--- src/rtl/alu_arbiter_if.sv ---
// ============================================================================
//  Module   : alu_arbiter_if
//  Brief    : Requester, response and ALU-side signal bundle for alu_arbiter.
//  Revision : 1.0
// ============================================================================
`timescale 1ns/1ps
`default_nettype none

`ifndef DSIZE
`define DSIZE 16
`endif
`ifndef ADD
`define ADD 3'd0
`define SUB 3'd1
`define AND 3'd2
`define OR  3'd3
`define XOR 3'd4
`define SLL 3'd5
`define SRL 3'd6
`define MUL 3'd7
`endif

interface alu_arbiter_if #(
    parameter int DSIZE = `DSIZE,
    parameter int OPW   = 3
);
    logic             req0_valid;
    logic             req0_ready;
    logic [DSIZE-1:0] req0_a;
    logic [DSIZE-1:0] req0_b;
    logic [OPW-1:0]   req0_op;
    logic [DSIZE-1:0] req0_imm;

    logic             req1_valid;
    logic             req1_ready;
    logic [DSIZE-1:0] req1_a;
    logic [DSIZE-1:0] req1_b;
    logic [OPW-1:0]   req1_op;
    logic [DSIZE-1:0] req1_imm;

    logic             rsp0_valid;
    logic             rsp0_ready;
    logic             rsp1_valid;
    logic             rsp1_ready;
    logic [DSIZE-1:0] rsp_out;
    logic             rsp_zero;

    logic [DSIZE-1:0] alu_a;
    logic [DSIZE-1:0] alu_b;
    logic [OPW-1:0]   alu_op;
    logic [DSIZE-1:0] alu_imm;
    logic [DSIZE-1:0] alu_out;
    logic             alu_zero;

    logic             busy;

    // Requesters and the external ALU together form the master side.
    modport master (
        output req0_valid, req0_a, req0_b, req0_op, req0_imm,
        output req1_valid, req1_a, req1_b, req1_op, req1_imm,
        output rsp0_ready, rsp1_ready,
        output alu_out, alu_zero,
        input  req0_ready, req1_ready,
        input  rsp0_valid, rsp1_valid, rsp_out, rsp_zero,
        input  alu_a, alu_b, alu_op, alu_imm,
        input  busy
    );

    modport slave (
        input  req0_valid, req0_a, req0_b, req0_op, req0_imm,
        input  req1_valid, req1_a, req1_b, req1_op, req1_imm,
        input  rsp0_ready, rsp1_ready,
        input  alu_out, alu_zero,
        output req0_ready, req1_ready,
        output rsp0_valid, rsp1_valid, rsp_out, rsp_zero,
        output alu_a, alu_b, alu_op, alu_imm,
        output busy
    );
endinterface

`default_nettype wire

--- src/rtl/alu_arbiter.sv ---
// ============================================================================
//  Module   : alu_arbiter
//  Brief    : Round-robin sharing of one external combinational ALU between
//             two requesters, with registered operands and registered result.
//  Revision : 1.0
// ============================================================================
`timescale 1ns/1ps
`default_nettype none

module alu_arbiter #(
    parameter int DSIZE = 16,
    parameter int OPW   = 3
) (
    input  wire logic    clk,
    input  wire logic    rst,
    alu_arbiter_if.slave bus
);

    typedef enum logic [1:0] {
        ST_IDLE = 2'd0,
        ST_EXEC = 2'd1,
        ST_RESP = 2'd2
    } state_t;

    state_t           r_state;
    state_t           w_state_next;

    logic             r_owner;
    logic             r_last_grant;
    logic [DSIZE-1:0] r_alu_a;
    logic [DSIZE-1:0] r_alu_b;
    logic [OPW-1:0]   r_alu_op;
    logic [DSIZE-1:0] r_alu_imm;
    logic [DSIZE-1:0] r_rsp_out;
    logic             r_rsp_zero;

    logic             w_grant;
    logic             w_idle_open;
    logic             w_req0_ready;
    logic             w_req1_ready;
    logic             w_accept;
    logic             w_owner_ready;
    logic             w_rsp_done;
    logic             w_rsp0_valid;
    logic             w_rsp1_valid;
    logic             w_busy;

    logic [DSIZE-1:0] w_sel_a;
    logic [DSIZE-1:0] w_sel_b;
    logic [OPW-1:0]   w_sel_op;
    logic [DSIZE-1:0] w_sel_imm;

    // ------------------------------------------------------------------
    // Arbitration: a lone requester always wins; under contention the
    // requester that did not complete last goes next.
    // ------------------------------------------------------------------
    always_comb begin
        w_grant = 1'b0;
        if (bus.req0_valid && bus.req1_valid) begin
            w_grant = ~r_last_grant;
        end else if (bus.req1_valid) begin
            w_grant = 1'b1;
        end
    end

    assign w_idle_open  = (r_state == ST_IDLE) && !rst;
    assign w_req0_ready = w_idle_open && !w_grant && bus.req0_valid;
    assign w_req1_ready = w_idle_open &&  w_grant && bus.req1_valid;
    assign w_accept     = w_req0_ready || w_req1_ready;

    assign w_owner_ready = r_owner ? bus.rsp1_ready : bus.rsp0_ready;
    assign w_rsp_done    = (r_state == ST_RESP) && w_owner_ready;

    assign w_sel_a   = w_grant ? bus.req1_a   : bus.req0_a;
    assign w_sel_b   = w_grant ? bus.req1_b   : bus.req0_b;
    assign w_sel_op  = w_grant ? bus.req1_op  : bus.req0_op;
    assign w_sel_imm = w_grant ? bus.req1_imm : bus.req0_imm;

    // ------------------------------------------------------------------
    // FSM state register
    // ------------------------------------------------------------------
    always_ff @(posedge clk) begin
        if (rst) begin
            r_state <= ST_IDLE;
        end else begin
            r_state <= w_state_next;
        end
    end

    // ------------------------------------------------------------------
    // FSM next state and state-decoded outputs
    // ------------------------------------------------------------------
    always_comb begin
        w_state_next = r_state;
        w_rsp0_valid = 1'b0;
        w_rsp1_valid = 1'b0;
        w_busy       = 1'b1;
        case (r_state)
            ST_IDLE: begin
                w_busy = 1'b0;
                if (w_accept) begin
                    w_state_next = ST_EXEC;
                end
            end
            ST_EXEC: begin
                w_state_next = ST_RESP;
            end
            ST_RESP: begin
                w_rsp0_valid = !r_owner;
                w_rsp1_valid =  r_owner;
                if (w_owner_ready) begin
                    w_state_next = ST_IDLE;
                end
            end
            default: begin
                w_state_next = ST_IDLE;
                w_busy       = 1'b0;
            end
        endcase
    end

    // ------------------------------------------------------------------
    // Operand, result and arbitration-history registers
    // ------------------------------------------------------------------
    always_ff @(posedge clk) begin
        if (rst) begin
            r_owner      <= 1'b0;
            r_last_grant <= 1'b1;
            r_alu_a      <= '0;
            r_alu_b      <= '0;
            r_alu_op     <= '0;
            r_alu_imm    <= '0;
            r_rsp_out    <= '0;
            r_rsp_zero   <= 1'b0;
        end else begin
            if (w_accept) begin
                r_owner   <= w_grant;
                r_alu_a   <= w_sel_a;
                r_alu_b   <= w_sel_b;
                r_alu_op  <= w_sel_op;
                r_alu_imm <= w_sel_imm;
            end
            // The ALU settles on the registered operands during EXEC.
            if (r_state == ST_EXEC) begin
                r_rsp_out  <= bus.alu_out;
                r_rsp_zero <= bus.alu_zero;
            end
            if (w_rsp_done) begin
                r_last_grant <= r_owner;
            end
        end
    end

    assign bus.req0_ready = w_req0_ready;
    assign bus.req1_ready = w_req1_ready;
    assign bus.rsp0_valid = w_rsp0_valid;
    assign bus.rsp1_valid = w_rsp1_valid;
    assign bus.rsp_out    = r_rsp_out;
    assign bus.rsp_zero   = r_rsp_zero;
    assign bus.alu_a      = r_alu_a;
    assign bus.alu_b      = r_alu_b;
    assign bus.alu_op     = r_alu_op;
    assign bus.alu_imm    = r_alu_imm;
    assign bus.busy       = w_busy;

endmodule

`default_nettype wire
--- src/flat_wrapper.sv ---
// flat-port wrapper written by rule: the top's interface ports become plain ports
module alu_arbiter_flat 
#(
    parameter int DSIZE = 16,
    parameter int OPW   = 3
)
  (clk, rst, bus_req0_valid, bus_req0_a, bus_req0_b, bus_req0_op, bus_req0_imm, bus_req1_valid, bus_req1_a, bus_req1_b, bus_req1_op, bus_req1_imm, bus_rsp0_ready, bus_rsp1_ready, bus_alu_out, bus_alu_zero, bus_req0_ready, bus_req1_ready, bus_rsp0_valid, bus_rsp1_valid, bus_rsp_out, bus_rsp_zero, bus_alu_a, bus_alu_b, bus_alu_op, bus_alu_imm, bus_busy);
  alu_arbiter_if #(.DSIZE(DSIZE), .OPW(OPW)) bus_i ();
  input  wire logic clk;
  input  wire logic rst;
  input wire logic [$bits(bus_i.req0_valid)-1:0] bus_req0_valid;
  input wire logic [$bits(bus_i.req0_a)-1:0] bus_req0_a;
  input wire logic [$bits(bus_i.req0_b)-1:0] bus_req0_b;
  input wire logic [$bits(bus_i.req0_op)-1:0] bus_req0_op;
  input wire logic [$bits(bus_i.req0_imm)-1:0] bus_req0_imm;
  input wire logic [$bits(bus_i.req1_valid)-1:0] bus_req1_valid;
  input wire logic [$bits(bus_i.req1_a)-1:0] bus_req1_a;
  input wire logic [$bits(bus_i.req1_b)-1:0] bus_req1_b;
  input wire logic [$bits(bus_i.req1_op)-1:0] bus_req1_op;
  input wire logic [$bits(bus_i.req1_imm)-1:0] bus_req1_imm;
  input wire logic [$bits(bus_i.rsp0_ready)-1:0] bus_rsp0_ready;
  input wire logic [$bits(bus_i.rsp1_ready)-1:0] bus_rsp1_ready;
  input wire logic [$bits(bus_i.alu_out)-1:0] bus_alu_out;
  input wire logic [$bits(bus_i.alu_zero)-1:0] bus_alu_zero;
  output wire logic [$bits(bus_i.req0_ready)-1:0] bus_req0_ready;
  output wire logic [$bits(bus_i.req1_ready)-1:0] bus_req1_ready;
  output wire logic [$bits(bus_i.rsp0_valid)-1:0] bus_rsp0_valid;
  output wire logic [$bits(bus_i.rsp1_valid)-1:0] bus_rsp1_valid;
  output wire logic [$bits(bus_i.rsp_out)-1:0] bus_rsp_out;
  output wire logic [$bits(bus_i.rsp_zero)-1:0] bus_rsp_zero;
  output wire logic [$bits(bus_i.alu_a)-1:0] bus_alu_a;
  output wire logic [$bits(bus_i.alu_b)-1:0] bus_alu_b;
  output wire logic [$bits(bus_i.alu_op)-1:0] bus_alu_op;
  output wire logic [$bits(bus_i.alu_imm)-1:0] bus_alu_imm;
  output wire logic [$bits(bus_i.busy)-1:0] bus_busy;
  assign bus_i.req0_valid = bus_req0_valid;
  assign bus_i.req0_a = bus_req0_a;
  assign bus_i.req0_b = bus_req0_b;
  assign bus_i.req0_op = bus_req0_op;
  assign bus_i.req0_imm = bus_req0_imm;
  assign bus_i.req1_valid = bus_req1_valid;
  assign bus_i.req1_a = bus_req1_a;
  assign bus_i.req1_b = bus_req1_b;
  assign bus_i.req1_op = bus_req1_op;
  assign bus_i.req1_imm = bus_req1_imm;
  assign bus_i.rsp0_ready = bus_rsp0_ready;
  assign bus_i.rsp1_ready = bus_rsp1_ready;
  assign bus_i.alu_out = bus_alu_out;
  assign bus_i.alu_zero = bus_alu_zero;
  assign bus_req0_ready = bus_i.req0_ready;
  assign bus_req1_ready = bus_i.req1_ready;
  assign bus_rsp0_valid = bus_i.rsp0_valid;
  assign bus_rsp1_valid = bus_i.rsp1_valid;
  assign bus_rsp_out = bus_i.rsp_out;
  assign bus_rsp_zero = bus_i.rsp_zero;
  assign bus_alu_a = bus_i.alu_a;
  assign bus_alu_b = bus_i.alu_b;
  assign bus_alu_op = bus_i.alu_op;
  assign bus_alu_imm = bus_i.alu_imm;
  assign bus_busy = bus_i.busy;
  alu_arbiter #(.DSIZE(DSIZE), .OPW(OPW)) u_core (.clk(clk), .rst(rst), .bus(bus_i));
endmodule
--- config.mk ---
export PLATFORM = asap7
export DESIGN_NAME = alu_arbiter_flat
export DESIGN_NICKNAME = d
export VERILOG_FILES = /design/src/rtl/alu_arbiter_if.sv /design/src/rtl/alu_arbiter.sv /design/src/flat_wrapper.sv
export SDC_FILE = /design/constraint.sdc
export NUM_CORES = 1
export LEC_CHECK = 0
export ABC_AREA = 0
export BUFFER_PORTS_ARGS = -buffer_cell BUFx2_ASAP7_75t_R
export CAP_MARGIN = 10
export CORE_MARGIN = 1.2
export CORE_UTILIZATION = 45
export CORNER = TC
export DETAILED_ROUTE_END_ITERATION = 12
export PLACE_DENSITY = 0.82
export SYNTH_ARGS = -nofsm -noshare
export SYNTH_HDL_FRONTEND = slang
export SYNTH_SLANG_ARGS = --single-unit
--- constraint.sdc ---
# times in ps, capacitances in fF
create_clock -name clk -period 660 [get_ports clk]
set_input_delay 33 -clock clk [delete_from_list [all_inputs] [get_ports clk]]
set_output_delay 33 -clock clk [all_outputs]
set_load 5 [all_outputs]
==> run_results.csv <==
group,metric,value,unit
run_status,status,"finished, final reports clean",
die,num_rows,39,
drt,drt-initial-drc-count,101,
drt,vias,4592,
clock_network,clkTransAtPathRegs,23,ps
sta,hold_viol,0,
sta,rsz0062_at_grt,"no",
sta,report.final.slew_viol_count,0,
drt,drc,0,
drt,dr_wl_m4,164,µm
power,power.net_switching,118,µW
clock_network,cts_tree,"done",
placed_design,dpl.hpwl,1020,µm
die,core,113,µm²
synthesis,synth_area_leaders,"DFFHQNx1 40%, OA211x2 15%, AO21x1 12%, NAND2x1 9.4%, AND2x2 8.7%",
synthesis,synth_top_cell_area_share,0.403,
power,p_total,384,µW
power,leakagePower,62.5,nW
sta,final.setup.tns,0,ps
synthesis,ys_types,15,
layout,nets,764,
drt,vias_per_cell,6.36,
grt,grt_pass1_vias,4454,
worst_setup_path,endpoint_kind,"primary output",
grt,grt_pass1_wl,2140,µm
worst_setup_path,path_class,"register to primary output",
power,cellPowerDensity,5490,nW/µm²
power,pwr-share-clk,0.284,
clock_network,cts_buffer_depth,2,
synthesis,synthCells,441,
die,die_x,13.2,µm
die,dieArea,173,µm²
sta,fmax,2600,MHz
layout,mostFrequentLayoutCells,"216 x BUFx2, 74 x INVx1, 72 x DFFHQNx1",
clock_network,clock_sinks,72,
drt,wl_m2,516,µm
worst_setup_path,cp_max_fo,19,
layout,final_common_cell,"BUFx2",
worst_setup_path,startpoint_type,"register",
run,drv_cap,0,
die,io_pins,198,
hold_path,min_path_type,"input port to register",
synthesis,ys_ff_latch,72,
sta,slew_headroom,0.423,
power,pwr-share-comb,0.307,
synthesis,yosys_warnings,1,
grt,grt_start_max_net_pins,56,
sta,setup_viol,0,
clock_network,cts_root_buf,"BUFx4",
power,p_int,266,µW
synthesis,ys_seq_area_frac,0.403,
grt,grt_usage,0.0923,
worst_setup_path,critPathArrivalTime,352,ps
worst_setup_path,crit_required,627,ps
synthesis,syn-num-nets,566,
layout,area_delta_synth_final,34.4,%
die,start_util,0.462,
layout,drive_gt1_frac,0.559,
synthesis,synth.avg_cell_area,0.118,µm²
clock_network,cts_setup_buffers,0,
clock_network,htreeDepth,3,
drt,wl_per_cell,1.88,µm
drt,drtPass1Iterations,3,
sta,fin_crit,385,ps
clock_network,numCtsBuffers,9,
power,ir_drop,2.13,mV
drt,routed-wl-m3,582,µm
clock_network,clk_latency,62,ps
die,fp.dieH,13.2,µm
synthesis,synth.cell_area,52.1,µm²
power,power_frac_seq,0.408,
drt,postRouteAntennaNets,0,
power,switching_share,0.307,
synthesis,yosysTopAreaCell,"DFFHQNx1",
layout,n_fill_cell,594,
drt,routed_wl,1360,µm
grt,overflow,0,
layout,antenna_cells,0,
sta,period_share,0.583,
placed_design,gp_congestion,0.558,
sta,clock_skew,3.82,ps
placed_design,portBuffers,197,
sta,tightest_slew,185,ps
per-layer routing:
metal / track usage / part of all wire
M6: 0 / 0
M4: 0.0403 / 0.12
M7: 0 / 0
M3: 0.164 / 0.43
M5: 0.0468 / 0.070
M2: 0.205 / 0.38
cell families (layout without fill, tap and decap cells):
logic type      after synthesis  after routing  synth area share
buf+inv                     107            310             0.114
simple gates                117            117             0.197
compound gates              145            145             0.286
flops                        72             72             0.403
flip-flops by register name, indices dropped and copies added (netlist names):
signal,count
u_core.r_last_grant,1
u_core.r_state,2
u_core.bus.alu_imm,16
u_core.bus.rsp_out,16
u_core.r_owner,1
u_core.bus.alu_a,16
u_core.bus.alu_op,3
u_core.bus.rsp_zero,1
u_core.bus.alu_b,16
path summary, 6_finish.rpt:
path | startpoint | to | slack, ps | depth (start not counted)
worst max-delay path | u_core.r_state[0]$_SDFFE_PP0P_ | bus_busy | 275 | 4
worst min-delay path | rst | u_core.r_state[1]$_SDFFE_PP0P_ | 2 | 3
worst max register to register | u_core.r_state[1]$_SDFFE_PP0P_ | u_core.bus.alu_imm[11]$_SDFFE_PP0P_ | 304 | 5
worst min register to register | u_core.r_last_grant$_SDFFE_PP1P_ | u_core.r_last_grant$_SDFFE_PP1P_ | 81 | 2
cell usage after synthesis, drive strengths merged:
| library cell | count |
|---|---|
| AND2 | 52 |
| AND3 | 3 |
| AO21 | 69 |
| BUF | 33 |
| DFFHQN | 72 |
| INV | 74 |
| NAND2 | 56 |
| NOR2 | 5 |
| OA21 | 3 |
| OA211 | 69 |
| OAI21 | 3 |
| OAI22 | 1 |
| OR3 | 1 |
per-stage QoR:
stage	util	cell area [µm²]	instances	worst slack [ps]	hold slack, ps
floorplan	-	52.1	441	416	30.2
global placement	0.589	66.3	687	313	53.2
detailed placement	0.589	66.3	687	305	54.2
CTS	0.616	69.4	714	274	0.0162
global route	0.621	70.0	722	255	1.45
finish	0.621	70.0	722	275	2.39
power groups by stage:
stage	sequential [mW]	clock [mW]	combinational [mW]
final	0.157	0.109	0.118
after global routing	0.158	0.113	0.124
after CTS	0.157	0.110	0.117
after detailed placement	0.162	0	0.116
after global placement	0.162	0	0.115
after floorplan	0.160	0	0.0870
layout make-up:
type | count | area [µm²] | area share
inverters | 74 | 3.24 | 0.0463
clock inverters | 2 | 0.146 | 0.00208
repair buffers | 220 | 16.1 | 0.230
multi-input cells | 262 | 25.1 | 0.359
clock buffers | 14 | 2.08 | 0.0298
flip-flops and latches | 72 | 21.0 | 0.300
well taps | 78 | 2.27 | 0.0325
worst max-delay path: stages (launching register included):
cell      delay [ps]
DFFHQNx1          70
INVx1             71
NAND2x1           81
NAND2x1           29
BUFx2             33
what timing repair did:
item | CTS | global route
endpoints found under the setup margin | 0 | 0
hold buffers | 11 | 8
hold endpoints to repair | 11 | 8
resized for setup | 0 | 0
Power figures use the tool's default switching activity.
